## config.mk

```make
export PLATFORM = asap7
export DESIGN_NAME = multicycle_controller
export DESIGN_NICKNAME = d
export VERILOG_FILES = /design/src/rtl/multicycle_controller.sv
export SDC_FILE = /design/constraint.sdc
export NUM_CORES = 1
export LEC_CHECK = 0
export CAP_MARGIN = 5
export CORE_MARGIN = 1
export CORE_UTILIZATION = 37
export CORNER = BC
export DETAILED_ROUTE_END_ITERATION = 16
export DONT_BUFFER_PORTS = 1
export GPL_ROUTABILITY_DRIVEN = 0
export GPL_TIMING_DRIVEN = 0
export PLACE_DENSITY = 0.56
export SLEW_MARGIN = 10
export SYNTH_ARGS = -nofsm -noshare
export SYNTH_HDL_FRONTEND = slang
export SYNTH_SLANG_ARGS = --single-unit
```

## constraint.sdc

```tcl
# times in ps, capacitances in fF
create_clock -name clk -period 340 [get_ports clk]
set_input_delay 68 -clock clk [delete_from_list [all_inputs] [get_ports clk]]
set_output_delay 68 -clock clk [all_outputs]
set_load 2 [all_outputs]
```

## src/rtl/multicycle_controller.sv

```systemverilog
// Multi-cycle RISC-V sequencer: owns the IR, steps FETCH/DECODE/EXEC/MEM/WB,
// handshakes with instruction/data memory and drives registered datapath strobes.
module multicycle_controller #(
  parameter int WORDSIZE         = 64,
  parameter int INSTRUCTION_SIZE = 32
) (
  input  logic                        clk,
  input  logic                        rst_n,
  input  logic                        start,
  output logic                        im_req,
  input  logic                        im_ready,
  input  logic [INSTRUCTION_SIZE-1:0] im_rdata,
  output logic                        dm_req,
  output logic                        dm_we,
  input  logic                        dm_ready,
  output logic [INSTRUCTION_SIZE-1:0] ir,
  output logic                        pc_en,
  output logic [4:0]                  rf_addr_a,
  output logic [4:0]                  rf_addr_b,
  output logic [4:0]                  rf_write_addr,
  output logic                        rf_write_en,
  output logic [WORDSIZE-1:0]         immediate,
  output logic                        mux_0_sel,
  output logic                        mux_1_sel,
  output logic                        mux_2_sel,
  output logic [2:0]                  alu_operation,
  output logic                        halted,
  output logic                        illegal,
  output logic [31:0]                 instr_count
);

  typedef enum logic [2:0] {
    S_IDLE, S_FETCH, S_DECODE, S_EXEC, S_MEM, S_WB, S_HALT
  } state_t;

  function automatic logic [WORDSIZE-1:0] sext12(input logic signed [11:0] v);
    return {{(WORDSIZE-12){v[11]}}, v};
  endfunction

  state_t                      state_q, state_d;
  logic                        im_req_q, im_req_d;
  logic                        dm_req_q, dm_req_d;
  logic                        dm_we_q, dm_we_d;
  logic [INSTRUCTION_SIZE-1:0] ir_q, ir_d;
  logic                        pc_en_q, pc_en_d;
  logic [4:0]                  rs1_q, rs1_d, rs2_q, rs2_d, rd_q, rd_d;
  logic                        rf_we_q, rf_we_d;
  logic [WORDSIZE-1:0]         imm_q, imm_d;
  logic                        mux1_q, mux1_d, mux2_q, mux2_d;
  logic [2:0]                  alu_q, alu_d;
  logic                        halted_q, halted_d, illegal_q, illegal_d;
  logic [31:0]                 count_q, count_d;
  logic                        store_q, store_d;

  logic [6:0] opcode;
  logic [2:0] funct3;
  logic [6:0] funct7;
  logic       legal;

  assign opcode = ir_q[6:0];
  assign funct3 = ir_q[14:12];
  assign funct7 = ir_q[31:25];

  always_comb begin
    state_d   = state_q;
    im_req_d  = im_req_q;
    dm_req_d  = dm_req_q;
    dm_we_d   = dm_we_q;
    ir_d      = ir_q;
    pc_en_d   = 1'b0;
    rs1_d     = rs1_q;
    rs2_d     = rs2_q;
    rd_d      = rd_q;
    rf_we_d   = 1'b0;
    imm_d     = imm_q;
    mux1_d    = mux1_q;
    mux2_d    = mux2_q;
    alu_d     = alu_q;
    halted_d  = halted_q;
    illegal_d = illegal_q;
    count_d   = count_q;
    store_d   = store_q;
    legal     = 1'b0;

    case (state_q)
      S_IDLE: begin
        if (start) begin
          state_d  = S_FETCH;
          im_req_d = 1'b1;
        end
      end
      S_FETCH: begin
        if (im_ready) begin
          ir_d     = im_rdata;
          im_req_d = 1'b0;
          state_d  = S_DECODE;
        end
      end
      S_DECODE: begin
        rs1_d   = ir_q[19:15];
        rs2_d   = ir_q[24:20];
        rd_d    = ir_q[11:7];
        imm_d   = '0;
        mux1_d  = 1'b0;
        mux2_d  = 1'b0;
        alu_d   = 3'b000;
        store_d = 1'b0;
        if (opcode == 7'b0000011 && funct3 == 3'b010) begin
          legal  = 1'b1;
          imm_d  = sext12(ir_q[31:20]);
          mux2_d = 1'b1;
        end else if (opcode == 7'b0100011 && funct3 == 3'b010) begin
          legal   = 1'b1;
          imm_d   = sext12({ir_q[31:25], ir_q[11:7]});
          store_d = 1'b1;
        end else if (opcode == 7'b0110011 && funct3 == 3'b000 && funct7 == 7'b0000000) begin
          legal  = 1'b1;
          mux1_d = 1'b1;
        end else if (opcode == 7'b0110011 && funct3 == 3'b000 && funct7 == 7'b0100000) begin
          legal  = 1'b1;
          mux1_d = 1'b1;
          alu_d  = 3'b001;
        end else if (opcode == 7'b0010011 && funct3 == 3'b000) begin
          legal = 1'b1;
          imm_d = sext12(ir_q[31:20]);
        end
        if (legal) begin
          state_d = S_EXEC;
        end else begin
          // ecall and unsupported encodings both park here without retiring
          state_d   = S_HALT;
          halted_d  = 1'b1;
          illegal_d = (ir_q != 32'h0000_0073);
        end
      end
      S_EXEC: begin
        if (mux2_q || store_q) begin
          state_d  = S_MEM;
          dm_req_d = 1'b1;
          dm_we_d  = store_q;
        end else begin
          state_d = S_WB;
          rf_we_d = 1'b1;
          pc_en_d = 1'b1;
          count_d = count_q + 32'd1;
        end
      end
      S_MEM: begin
        if (dm_ready) begin
          dm_req_d = 1'b0;
          dm_we_d  = 1'b0;
          pc_en_d  = 1'b1;
          count_d  = count_q + 32'd1;
          if (store_q) begin
            state_d  = S_FETCH;
            im_req_d = 1'b1;
          end else begin
            state_d = S_WB;
            rf_we_d = 1'b1;
          end
        end
      end
      S_WB: begin
        state_d  = S_FETCH;
        im_req_d = 1'b1;
      end
      S_HALT: begin
        state_d = S_HALT;
      end
      default: state_d = S_IDLE;
    endcase
  end

  always_ff @(posedge clk) begin
    if (!rst_n) begin
      state_q   <= S_IDLE;
      im_req_q  <= 1'b0;
      dm_req_q  <= 1'b0;
      dm_we_q   <= 1'b0;
      ir_q      <= '0;
      pc_en_q   <= 1'b0;
      rs1_q     <= '0;
      rs2_q     <= '0;
      rd_q      <= '0;
      rf_we_q   <= 1'b0;
      imm_q     <= '0;
      mux1_q    <= 1'b0;
      mux2_q    <= 1'b0;
      alu_q     <= '0;
      halted_q  <= 1'b0;
      illegal_q <= 1'b0;
      count_q   <= '0;
      store_q   <= 1'b0;
    end else begin
      state_q   <= state_d;
      im_req_q  <= im_req_d;
      dm_req_q  <= dm_req_d;
      dm_we_q   <= dm_we_d;
      ir_q      <= ir_d;
      pc_en_q   <= pc_en_d;
      rs1_q     <= rs1_d;
      rs2_q     <= rs2_d;
      rd_q      <= rd_d;
      rf_we_q   <= rf_we_d;
      imm_q     <= imm_d;
      mux1_q    <= mux1_d;
      mux2_q    <= mux2_d;
      alu_q     <= alu_d;
      halted_q  <= halted_d;
      illegal_q <= illegal_d;
      count_q   <= count_d;
      store_q   <= store_d;
    end
  end

  assign im_req        = im_req_q;
  assign dm_req        = dm_req_q;
  assign dm_we         = dm_we_q;
  assign ir            = ir_q;
  assign pc_en         = pc_en_q;
  assign rf_addr_a     = rs1_q;
  assign rf_addr_b     = rs2_q;
  assign rf_write_addr = rd_q;
  assign rf_write_en   = rf_we_q;
  assign immediate     = imm_q;
  assign mux_0_sel     = 1'b0;
  assign mux_1_sel     = mux1_q;
  assign mux_2_sel     = mux2_q;
  assign alu_operation = alu_q;
  assign halted        = halted_q;
  assign illegal       = illegal_q;
  assign instr_count   = count_q;

endmodule
```

**Word level (Yosys, flattened, before mapping)**

Index checks and enable logic that the tools add are counted.

- $add $sub $neg: 1
- Eq/ne operators: 19
- Muxes and demuxes: 48
- Bitwise logic cells: 1
- Reductions and logical operators: 18

Operators by type and width:

| kind | number |
|---|---|
| $mux 64 | 5 |
| $mux 32 | 2 |
| $pmux 32 s2 | 1 |
| $add 32x1->32 const B | 1 |
| $ne 32x7->1 const B | 1 |
| $mux 1 | 29 |
| $eq 7x6->1 const B | 3 |
| $pmux 3 s7 | 1 |
| $mux 3 | 5 |
| $ne 2x2->1 const B | 6 |
| $eq 3x2->1 const B | 3 |
| $eq 3x3->1 const B | 3 |
| $reduce_and 3->1 | 3 |
| $pmux 1 s2 | 4 |
| $eq 7x2->1 const B | 1 |
| $eq 7x5->1 const B | 1 |
| $logic_not 7->1 | 1 |
| $logic_and 1x1->1 | 6 |
| $logic_not 3->1 | 2 |
| $reduce_and 5->1 | 1 |
| $pmux 1 s4 | 1 |
| $reduce_and 2->1 | 2 |
| $reduce_bool 4->1 | 1 |
| $eq 3x1->1 const B | 1 |
| 3 further kinds | 3 |

- Register bits: 159
- Bits of input ports: 37
- Output and inout port bits: 156
- Logic and storage cells: 105

**Logic depth before layout (Yosys ltp)**

Gate-level depths: netlist (run 1).

- Depth in word-level cells: 10
- Gate-level depth with buffers: 9
- Gate-level depth less buffers: 5

**Worst setup path before layout (run 1)**

No wires, ideal clock.

- Kind: register -> output
- Start: register, netlist name immediate[62]
- End: output immediate[12]
- Data arrival time: 162.2 ps
- Data required time: 272.0 ps
- Slack: 109.8 ps
- Cell stages (with the launch flop): 3
- Path buffers: 1
- Cells stage by stage: DFFHQNx1 > INVx1 > BUFx2

RTL lines:

| element | line | text |
|---|---|---|
| to (decl) | 22 | `output logic [WORDSIZE-1:0] immediate,` |

==> results.sh, run 1 <==
export IMPL_status="complete, no violations"
export IMPL_ys_seq_elements=105
export IMPL_cts_resized=0
export IMPL_clockBufferDepth=2
export IMPL_worst_slew_pin_slew_ps=238.2
export IMPL_routed_via_density=7.129
export IMPL_cts_inserted_buffers=9
export IMPL_end_kind="output pin"
export IMPL_crit_family="buffers and inverters"
export IMPL_maxClockFrequency_ghz=3.157
export IMPL_cp_arrival_ps=249
export IMPL_path_clk_slew_ps=28
export IMPL_fin_total_pwr_mw=1.020
export IMPL_start_util_pct=37.67
export IMPL_synth_most_common_cell="INVx1"
export IMPL_fin_cells=767
export IMPL_async_reset_ff_share_pct=0
export IMPL_worstSkewPairLatency_ps=53
export IMPL_overflow=0
export IMPL_die_y_um=16.52
export IMPL_final_layout_size_suffix_gt1_share_pct=36.61
export IMPL_finClkSkew_ps=5.691
export IMPL_leakagePower_nw=53.88
export IMPL_slew_violations=0
export IMPL_design_area_um2=83.81
export IMPL_post_route_period_util_pct=93.17
export IMPL_synth_top_cell_by_area="DFFHQNx1"
export IMPL_hp_class="in -> reg"
export IMPL_slowest_delay_ps=94
export IMPL_worstPathRequired_ps=272
export IMPL_synth_area_top_cells="DFFHQNx1 39%, OA211x2 9.6%, BUFx2 7.4%"
export IMPL_cts_sinks=105
export IMPL_grt_total_usage_pct=8.161
export IMPL_io_pins=193
export IMPL_crit_type="reg -> out"
export IMPL_vias=5468
export IMPL_firstDrtPassIters=4
export IMPL_cp_buffers_inverters=2
export IMPL_mappedNetlistArea_um2=78.02
export IMPL_htreeDepth=3
export IMPL_numPortBuffers=0
export IMPL_area_growth_pct=7.419
export IMPL_utilization_pct=40.47
export IMPL_cp_cell_sequence="INVx1, BUFx2"
export IMPL_cts_setup_buffers=0
export IMPL_cts_root_buffer="BUFx4"
export IMPL_ys_types=38
export IMPL_worst_slack_ps=23.21
export IMPL_grt_pass1_wl_um=2740
export IMPL_synthDominantCellAreaShare_pct=39.25
export IMPL_synth_ff_type="DFFHQNx1"
export IMPL_synth_warnings=1
export IMPL_pwr_share_clk_pct=31.6
export IMPL_p_per_area_mw_per_mm2=12170
export IMPL_coreArea_um2=207.1
export IMPL_rsz0062_at_grt="false"
export IMPL_seq_area_frac_synth_pct=39.25
export IMPL_finalHoldViolCount=0
export IMPL_internal_power_mw=0.7060
export IMPL_netSwitchingPower_mw=0.3143
export IMPL_routed_wirelength_um=1858
export IMPL_cp_slowest_cell="INVx1"
export IMPL_cp_start_kind="register"
export IMPL_drt_antenna_violating_nets=0
export IMPL_slew_headroom_pct=25.56
export IMPL_place_hpwl_um=1462
export IMPL_drc=0
export IMPL_cts_tree="done"
export IMPL_place_area_um2=81.20
export IMPL_dieArea_um2=272.9
export IMPL_syn_inst=643
export IMPL_setup_viol=0
export IMPL_grt_max_degree=54
export IMPL_routedWlPerCell_um=2.422
export IMPL_grt_pass1_vias=5081
export IMPL_finalCriticalPeriod_ps=316.8
export IMPL_first_iter_violations=101
export IMPL_p_seq_share_pct=52.1
export IMPL_vdd_drop_max_mv=3.170
export IMPL_die_w_um=16.52
export IMPL_dp_worst_setup_slack_ps=83.49
export IMPL_holdWs_ps=21.05
export IMPL_cp_max_fo=53
export IMPL_diodes=0
export IMPL_pwr_share_comb_pct=16.3
export IMPL_rows=53
export IMPL_swShare_pct=30.80
export IMPL_post_synth_cell_area_avg_um2=0.1213
export IMPL_max_cap_viol_count=0
export IMPL_postCtsHoldBufs=0
export IMPL_synth_common_cells="111 x INVx1, 105 x DFFHQNx1, 79 x BUFx2, 64 x OA211x2, 58 x NAND2x1"
export IMPL_dp_cells=751
export IMPL_setup_tns_ps=0
export IMPL_nets=693
## power by group through the flow
stage               registers, mW  clock network, mW  logic, mW
finish                      0.531              0.322      0.167
global route                0.534              0.339      0.176
CTS                         0.532              0.326      0.168
detailed placement          0.551                  0      0.167
global placement            0.550                  0      0.166
floorplan                   0.547                  0      0.148
## area by class of cell
class	count	area [µm²]
Buffer	91	7.159
Clock buffer	10	1.356
Clock inverter	6	1.254
Fill cell	1039	123.3
Inverter	112	4.957
Multi-Input combinational cell	334	35.24
Sequential cell	105	30.62
Tap cell	106	3.091
Tie cell	3	0.1312
## flip-flops by register name (all words and copies together), names as in the netlist
| register | cells |
|---|---|
| rf_addr_b | 5 |
| store_q | 1 |
| im_req | 1 |
| mux_1_sel | 1 |
| pc_en | 1 |
| mux_2_sel | 1 |
| instr_count | 32 |
| rf_write_en | 1 |
| dm_req | 1 |
| rf_addr_a | 5 |
| alu_operation | 1 |
| illegal | 1 |
| halted | 1 |
| rf_write_addr | 5 |
| dm_we | 1 |
| state_q | 3 |
| ir | 32 |
| immediate | 12 |
## final timing paths
path / from / endpoint / slack, ps / cells after the start
hold reg to reg: instr_count[27]$_SDFFE_PN0P_ / instr_count[27]$_SDFFE_PN0P_ / 44 / 1
hold / removal: im_rdata[4] / ir[4]$_SDFFE_PN0P_ / 21 / 1
setup / recovery: immediate[62]$_SDFFE_PN0P_ / immediate[22] / 23 / 2
setup reg to reg: state_q[0]$_SDFFE_PN0P_ / instr_count[16]$_SDFFE_PN0P_ / 122 / 6
## layout by cell type (no fill, tap or decap), types with 9 or more instances in the layout
cell      netlist  layout
INVx1         111     111
DFFHQNx1      105     105
BUFx2          79      79
OA211x2        64      64
NAND2x1        58      58
AND2x2         25      25
OR3x1          23      23
AND3x1         18      18
OR4x1          15      15
AO21x1         14      14
OAI21x1        14      14
OA21x2         14      14
AND4x1         11      11
AOI21x1        10      10
BUFx4           0       9
## metal layers
| layer | up-vias | GRT usage, % | wire (µm) |
|---|---|---|---|
| M1 | 2111 | - | - |
| M2 | 2881 | 17.36 | 693 |
| M3 | 371 | 14.93 | 798 |
| M4 | 105 | 4.968 | 259 |
| M5 | 0 | 3.024 | 106 |
| M6 | 0 | 0 | 0 |
| M7 | - | 0 | 0 |
## kinds of logic (layout without fill, tap and decap cells)
family | Yosys count | in the layout | share of synthesized area, %
AOI/OAI and AO/OA | 136 | 136 | 20.54
xor gates and xnor gates | 7 | 7 | 1.439
buffers and inverters | 203 | 219 | 15.53
DFF | 105 | 105 | 39.25
other | 1 | 3 | 0.05606
and+or+nand+nor | 191 | 191 | 23.19
No activity file was read; power rests on OpenSTA's default activity.
==> run 2: changes to the inputs <==
--- a/config.mk
+++ b/config.mk
@@ -14,6 +14,7 @@
 export GPL_ROUTABILITY_DRIVEN = 0
 export GPL_TIMING_DRIVEN = 0
 export PLACE_DENSITY = 0.56
+export RECOVER_POWER = 100
 export SLEW_MARGIN = 10
 export SYNTH_ARGS = -nofsm -noshare
 export SYNTH_HDL_FRONTEND = slang
==> run 2 against run 1 <==
Net effect: wire length fell by 0.27%; first-iteration DRC count decreased by 2.0%; critical path type unchanged; largest power group unchanged; via count down 0.84%; clock skew up 0.13 ps; sequential power about the same; highest routed layer unchanged; final area down 0.77%; die area unchanged; worst hold slack is essentially flat; non-clock buffer count unchanged; setup slack gained 1.5 ps; critical endpoint is now immediate[44]; combinational power hardly changed; power decreased by 0.26%.
==> results.sh, run 2 (synthesis gave the netlist of run 1 again) <==
export IMPL_status="complete, no violations"
export IMPL_first_iter_violations=99
export IMPL_fin_total_pwr_mw=1.018
export IMPL_cp_arrival_ps=247
export IMPL_grt_pass1_wl_um=2740
export IMPL_finalCriticalPeriod_ps=315.3
export IMPL_vdd_drop_max_mv=3.167
export IMPL_cts_setup_buffers=0
export IMPL_cts_sinks=105
export IMPL_max_cap_viol_count=0
export IMPL_die_w_um=16.52
export IMPL_worstPathRequired_ps=272
export IMPL_cts_inserted_buffers=9
export IMPL_postCtsHoldBufs=0
export IMPL_dieArea_um2=272.9
export IMPL_routed_via_density=7.069
export IMPL_rsz0062_at_grt="false"
export IMPL_start_util_pct=37.67
export IMPL_maxClockFrequency_ghz=3.172
export IMPL_post_route_period_util_pct=92.72
export IMPL_cp_start_kind="register"
export IMPL_cp_max_fo=53
export IMPL_cts_root_buffer="BUFx4"
export IMPL_area_growth_pct=6.596
export IMPL_crit_type="reg -> out"
export IMPL_routedWlPerCell_um=2.416
export IMPL_vias=5422
export IMPL_p_per_area_mw_per_mm2=12240
export IMPL_worst_slew_pin_slew_ps=234.9
export IMPL_final_common_cell="INVx1"
export IMPL_clockBufferDepth=2
export IMPL_nets=693
export IMPL_numPortBuffers=0
export IMPL_cp_slowest_cell="INVx1"
export IMPL_finalHoldViolCount=0
export IMPL_htreeDepth=3
export IMPL_rows=53
export IMPL_finClkSkew_ps=5.824
export IMPL_overflow=0
export IMPL_cts_tree="done"
export IMPL_drt_antenna_violating_nets=0
export IMPL_worstSkewPairLatency_ps=53
export IMPL_coreArea_um2=207.1
export IMPL_grt_max_degree=54
export IMPL_end_kind="output pin"
export IMPL_leakagePower_nw=52.27
export IMPL_setup_viol=0
export IMPL_place_hpwl_um=1462
export IMPL_hp_class="in -> reg"
export IMPL_final_layout_size_suffix_gt1_share_pct=36.31
export IMPL_slew_headroom_pct=26.60
export IMPL_diodes=0
export IMPL_routed_wirelength_um=1853
export IMPL_grt_pass1_vias=5081
export IMPL_slew_violations=0
export IMPL_io_pins=193
export IMPL_cts_resized=0
export IMPL_path_clk_slew_ps=27
export IMPL_mostFrequentLayoutCells="112 x INVx1, 105 x DFFHQNx1, 90 x BUFx2, 64 x OA211x2, 58 x NAND2x1"
export IMPL_firstDrtPassIters=4
export IMPL_setup_tns_ps=0
export IMPL_die_y_um=16.52
export IMPL_drc=0
export IMPL_slowest_delay_ps=95
export IMPL_cp_cell_sequence="INVx1, BUFx2"
export IMPL_grt_total_usage_pct=8.161
run 2: path summary, 6_finish.rpt:
path	from	to	slack (ps)	cells after the start
max reg2reg	state_q[2]$_SDFFE_PN0P_	instr_count[28]$_SDFFE_PN0P_	88	8
min reg2reg	instr_count[27]$_SDFFE_PN0P_	instr_count[27]$_SDFFE_PN0P_	44	1
min	im_rdata[4]	ir[4]$_SDFFE_PN0P_	21	1
max	immediate[62]$_SDFFE_PN0P_	immediate[44]	25	2
run 2: metal layers:
metal,vias up,global-route usage [%],wire length [µm]
M1,2111,-,-
M2,2856,17.36,691
M3,350,14.93,795
M4,105,4.968,260
M5,0,3.024,105
M6,0,0,0
M7,-,0,0
run 2: final cells by class:
cell class	instances	area (µm²)
Tie cell	3	0.1312
Clock buffer	10	1.356
Tap cell	106	3.091
Fill cell	1044	123.9
Multi-Input combinational cell	334	35.17
Buffer	91	6.648
Sequential cell	105	30.62
Clock inverter	6	1.254
Inverter	112	4.899
run 2: report_power, final:
group	switching [mW]	total (mW)	internal [mW]	leakage [nW]
Sequential	0.0238	0.531	0.507	17.2
Combinational	0.0938	0.164	0.0707	33.1
Clock	0.196	0.322	0.126	1.89
run 2: worst max-delay path, delay by kind of cell (launching register included):
family                 cells  cell delay (ps)
buffers and inverters      2              131
flip-flops                 1               47
run 2: metrics by stage:
step           util (%)  area (µm²)  setup slack [ps]  hold slack (ps)  cells
2_1_floorplan         -       78.11             109.8            40.42    645
3_3_place_gp      39.21       81.20             91.24            42.17    751
3_5_place_dp      39.21       81.20             83.49            42.53    751
4_1_cts           40.47       83.81             22.26            19.12    767
5_1_grt           40.16       83.16             8.322            16.65    767
6_report          40.16       83.16             24.74            21.04    767
==> run 3: changes to the inputs <==
--- a/config.mk
+++ b/config.mk
@@ -5,6 +5,7 @@
 export SDC_FILE = /design/constraint.sdc
 export NUM_CORES = 1
 export LEC_CHECK = 0
+export ABC_AREA = 1
 export CAP_MARGIN = 5
 export CORE_MARGIN = 1
 export CORE_UTILIZATION = 37
==> run 3 against run 2 <==
Net effect: clock-buffer cell count is 1 lower; power is 78% higher; setup slack better by 11 ps; worst hold slack worse by 7.3 ps; global-route usage hardly changed; fmax is 3.5% higher; synthesized area is 11% higher; clock power is 6.2% lower; highest routed layer unchanged.
==> results.sh, run 3 <==
export IMPL_worstPathRequired_ps=272
export IMPL_wl_m3_um=951
export IMPL_nets=800
export IMPL_internal_power_mw=1.074
export IMPL_slew_violations=0
export IMPL_dieArea_um2=300.0
export IMPL_numPortBuffers=0
export IMPL_worstSkewPairLatency_ps=54
export IMPL_cp_cell_sequence="INVx1, BUFx2"
export IMPL_synth_area_top_cells="DFFHQNx1 35%, OA21x2 14%, NOR2x1 7.8%"
export IMPL_drt_antenna_violating_nets=0
export IMPL_cts_root_buffer="BUFx4"
export IMPL_netSwitchingPower_mw=0.7365
export IMPL_cp_arrival_ps=236
export IMPL_drc=0
export IMPL_slew_headroom_pct=24.45
export IMPL_grt_pass1_wl_um=3044
export IMPL_cts_sinks=105
export IMPL_cts_setup_buffers=0
export IMPL_place_hpwl_um=1637
export IMPL_overflow=0
export IMPL_maxClockFrequency_ghz=3.284
export IMPL_swShare_pct=40.68
export IMPL_path_clk_slew_ps=31
export IMPL_synth_warnings=1
export IMPL_setup_viol=0
export IMPL_crit_type="reg -> out"
export IMPL_wl_m4_um=213
export IMPL_finalHoldViolCount=0
export IMPL_synth_common_cells="120 x OA21x2, 118 x INVx1, 105 x DFFHQNx1, 78 x BUFx2, 77 x NOR2x1"
export IMPL_firstDrtPassIters=4
export IMPL_first_iter_violations=106
export IMPL_async_reset_ff_share_pct=0
export IMPL_p_per_area_mw_per_mm2=19570
export IMPL_die_w_um=17.32
export IMPL_final_layout_size_suffix_gt1_share_pct=33.20
export IMPL_pwr_share_clk_pct=16.7
export IMPL_mappedNetlistArea_um2=86.85
export IMPL_cts_resized=0
export IMPL_routed_via_density=6.688
export IMPL_worst_slew_pin_slew_ps=241.8
export IMPL_vias=5885
export IMPL_grt_max_degree=55
export IMPL_wl_m2_um=777
export IMPL_io_pins=193
export IMPL_ys_types=28
export IMPL_crit_family="buffers and inverters"
export IMPL_setup_tns_ps=0
export IMPL_htreeDepth=3
export IMPL_utilization_pct=40.03
export IMPL_synth_top_cell_by_area="DFFHQNx1"
export IMPL_pwr_share_comb_pct=44.7
export IMPL_finClkSkew_ps=6.529
export IMPL_fin_cells=880
export IMPL_coreArea_um2=231.1
export IMPL_synth_most_common_cell="OA21x2"
export IMPL_cts_inserted_buffers=9
export IMPL_p_seq_share_pct=38.7
export IMPL_grt_total_usage_pct=8.129
export IMPL_seq_area_frac_synth_pct=35.25
export IMPL_post_route_period_util_pct=89.55
export IMPL_area_growth_pct=6.497
export IMPL_cp_buffers_inverters=2
export IMPL_routed_wirelength_um=2043
export IMPL_slowest_delay_ps=91
export IMPL_end_kind="output pin"
export IMPL_rsz0062_at_grt="false"
export IMPL_hp_class="in -> reg"
export IMPL_routedWlPerCell_um=2.322
export IMPL_syn_inst=750
export IMPL_mostFrequentLayoutCells="124 x INVx1, 120 x OA21x2, 105 x DFFHQNx1, 80 x BUFx2, 80 x NOR2x1"
export IMPL_status="complete, no violations"
export IMPL_leakagePower_nw=56.92
export IMPL_postCtsHoldBufs=0
export IMPL_die_y_um=17.32
export IMPL_design_area_um2=92.50
export IMPL_place_area_um2=90.21
export IMPL_cp_start_kind="register"
export IMPL_grt_pass1_vias=5589
export IMPL_cp_slowest_cell="INVx1"
export IMPL_synth_ff_type="DFFHQNx1"
export IMPL_rows=56
export IMPL_final_common_cell="INVx1"
export IMPL_max_cap_viol_count=0
export IMPL_ys_seq_elements=105
export IMPL_cts_tree="done"
export IMPL_start_util_pct=37.59
export IMPL_finalCriticalPeriod_ps=304.5
export IMPL_synthDominantCellAreaShare_pct=35.25
export IMPL_diodes=0
export IMPL_post_synth_cell_area_avg_um2=0.1158
export IMPL_dp_cells=864
export IMPL_cp_max_fo=54
export IMPL_clockBufferDepth=2
export IMPL_vdd_drop_max_mv=4.517
-- run 3: changes by cell type in the layout (fill, tap and decap cells not counted), sizes merged, moves of 13 or more --
cell,change
NAND2,+24
OA211,-62
OA21,+106
AOI21,+13
OR3,-26
OR4,-18
NOR2,+80
-- run 3: final cells by class --
cell class	count	area, µm²
buffer	81	5.934
tie	3	0.1312
multi-input combinational	438	44.21
sequential	105	30.62
inverter	125	5.482
tap	112	3.266
clock inverter	7	1.939
fill	1230	138.6
clock buffer	9	0.9185
-- run 3: cells by family (layout without fill, tap and decap cells) --
kind of cell	count (synthesis)	count (layout)	synth area share [%]
DFF	105	105	35.25
xor gates and xnor gates	1	1	0.1847
other	1	3	0.05036
buffers and inverters	206	222	13.38
AOI/OAI and AO/OA	198	198	23.94
and+or+nand+nor	239	239	27.19
-- run 3: power by group through the flow --
stage / Combinational, mW / Clock [mW] / Sequential [mW]
floorplan: 0.734 / 0 / 0.717
global placement: 0.816 / 0 / 0.722
detailed placement: 0.823 / 0 / 0.724
CTS: 0.825 / 0.304 / 0.703
global route: 0.848 / 0.317 / 0.705
finish: 0.808 / 0.302 / 0.700
-- run 3: worst paths after layout --
path / from / cells past startpoint / slack (ps) / endpoint
hold / removal: im_rdata[15] / 1 / 14 / ir[15]$_SDFFE_PN0P_
hold reg to reg: halted$_SDFFE_PN0P_ / 1 / 38 / halted$_SDFFE_PN0P_
setup / recovery: immediate[62]$_SDFFE_PN0P_ / 2 / 36 / immediate[20]
setup reg to reg: state_q[2]$_SDFFE_PN0P_ / 8 / 83 / instr_count[9]$_SDFFE_PN0P_
-- run 3: metal layers --
layer,vias to the layer above,global-route usage [%],part of all wire [%]
M1,2328,-,-
M2,3066,17.04,38
M3,349,16.14,47
M4,142,4.333,10
M5,0,2.349,4.9
M6,0,0,0
M7,-,0,0
-- run 3: metrics by stage --
| step | worst slack (ps) | hold WS (ps) | power, mW |
|---|---|---|---|
| floorplan | 115.9 | 35.16 | 1.451 |
| global placement | 102.3 | 36.67 | 1.538 |
| detailed placement | 96.88 | 36.79 | 1.547 |
| CTS | 35.22 | 12.50 | 1.832 |
| global route | 21.49 | 9.817 | 1.870 |
| finish | 35.54 | 13.75 | 1.810 |
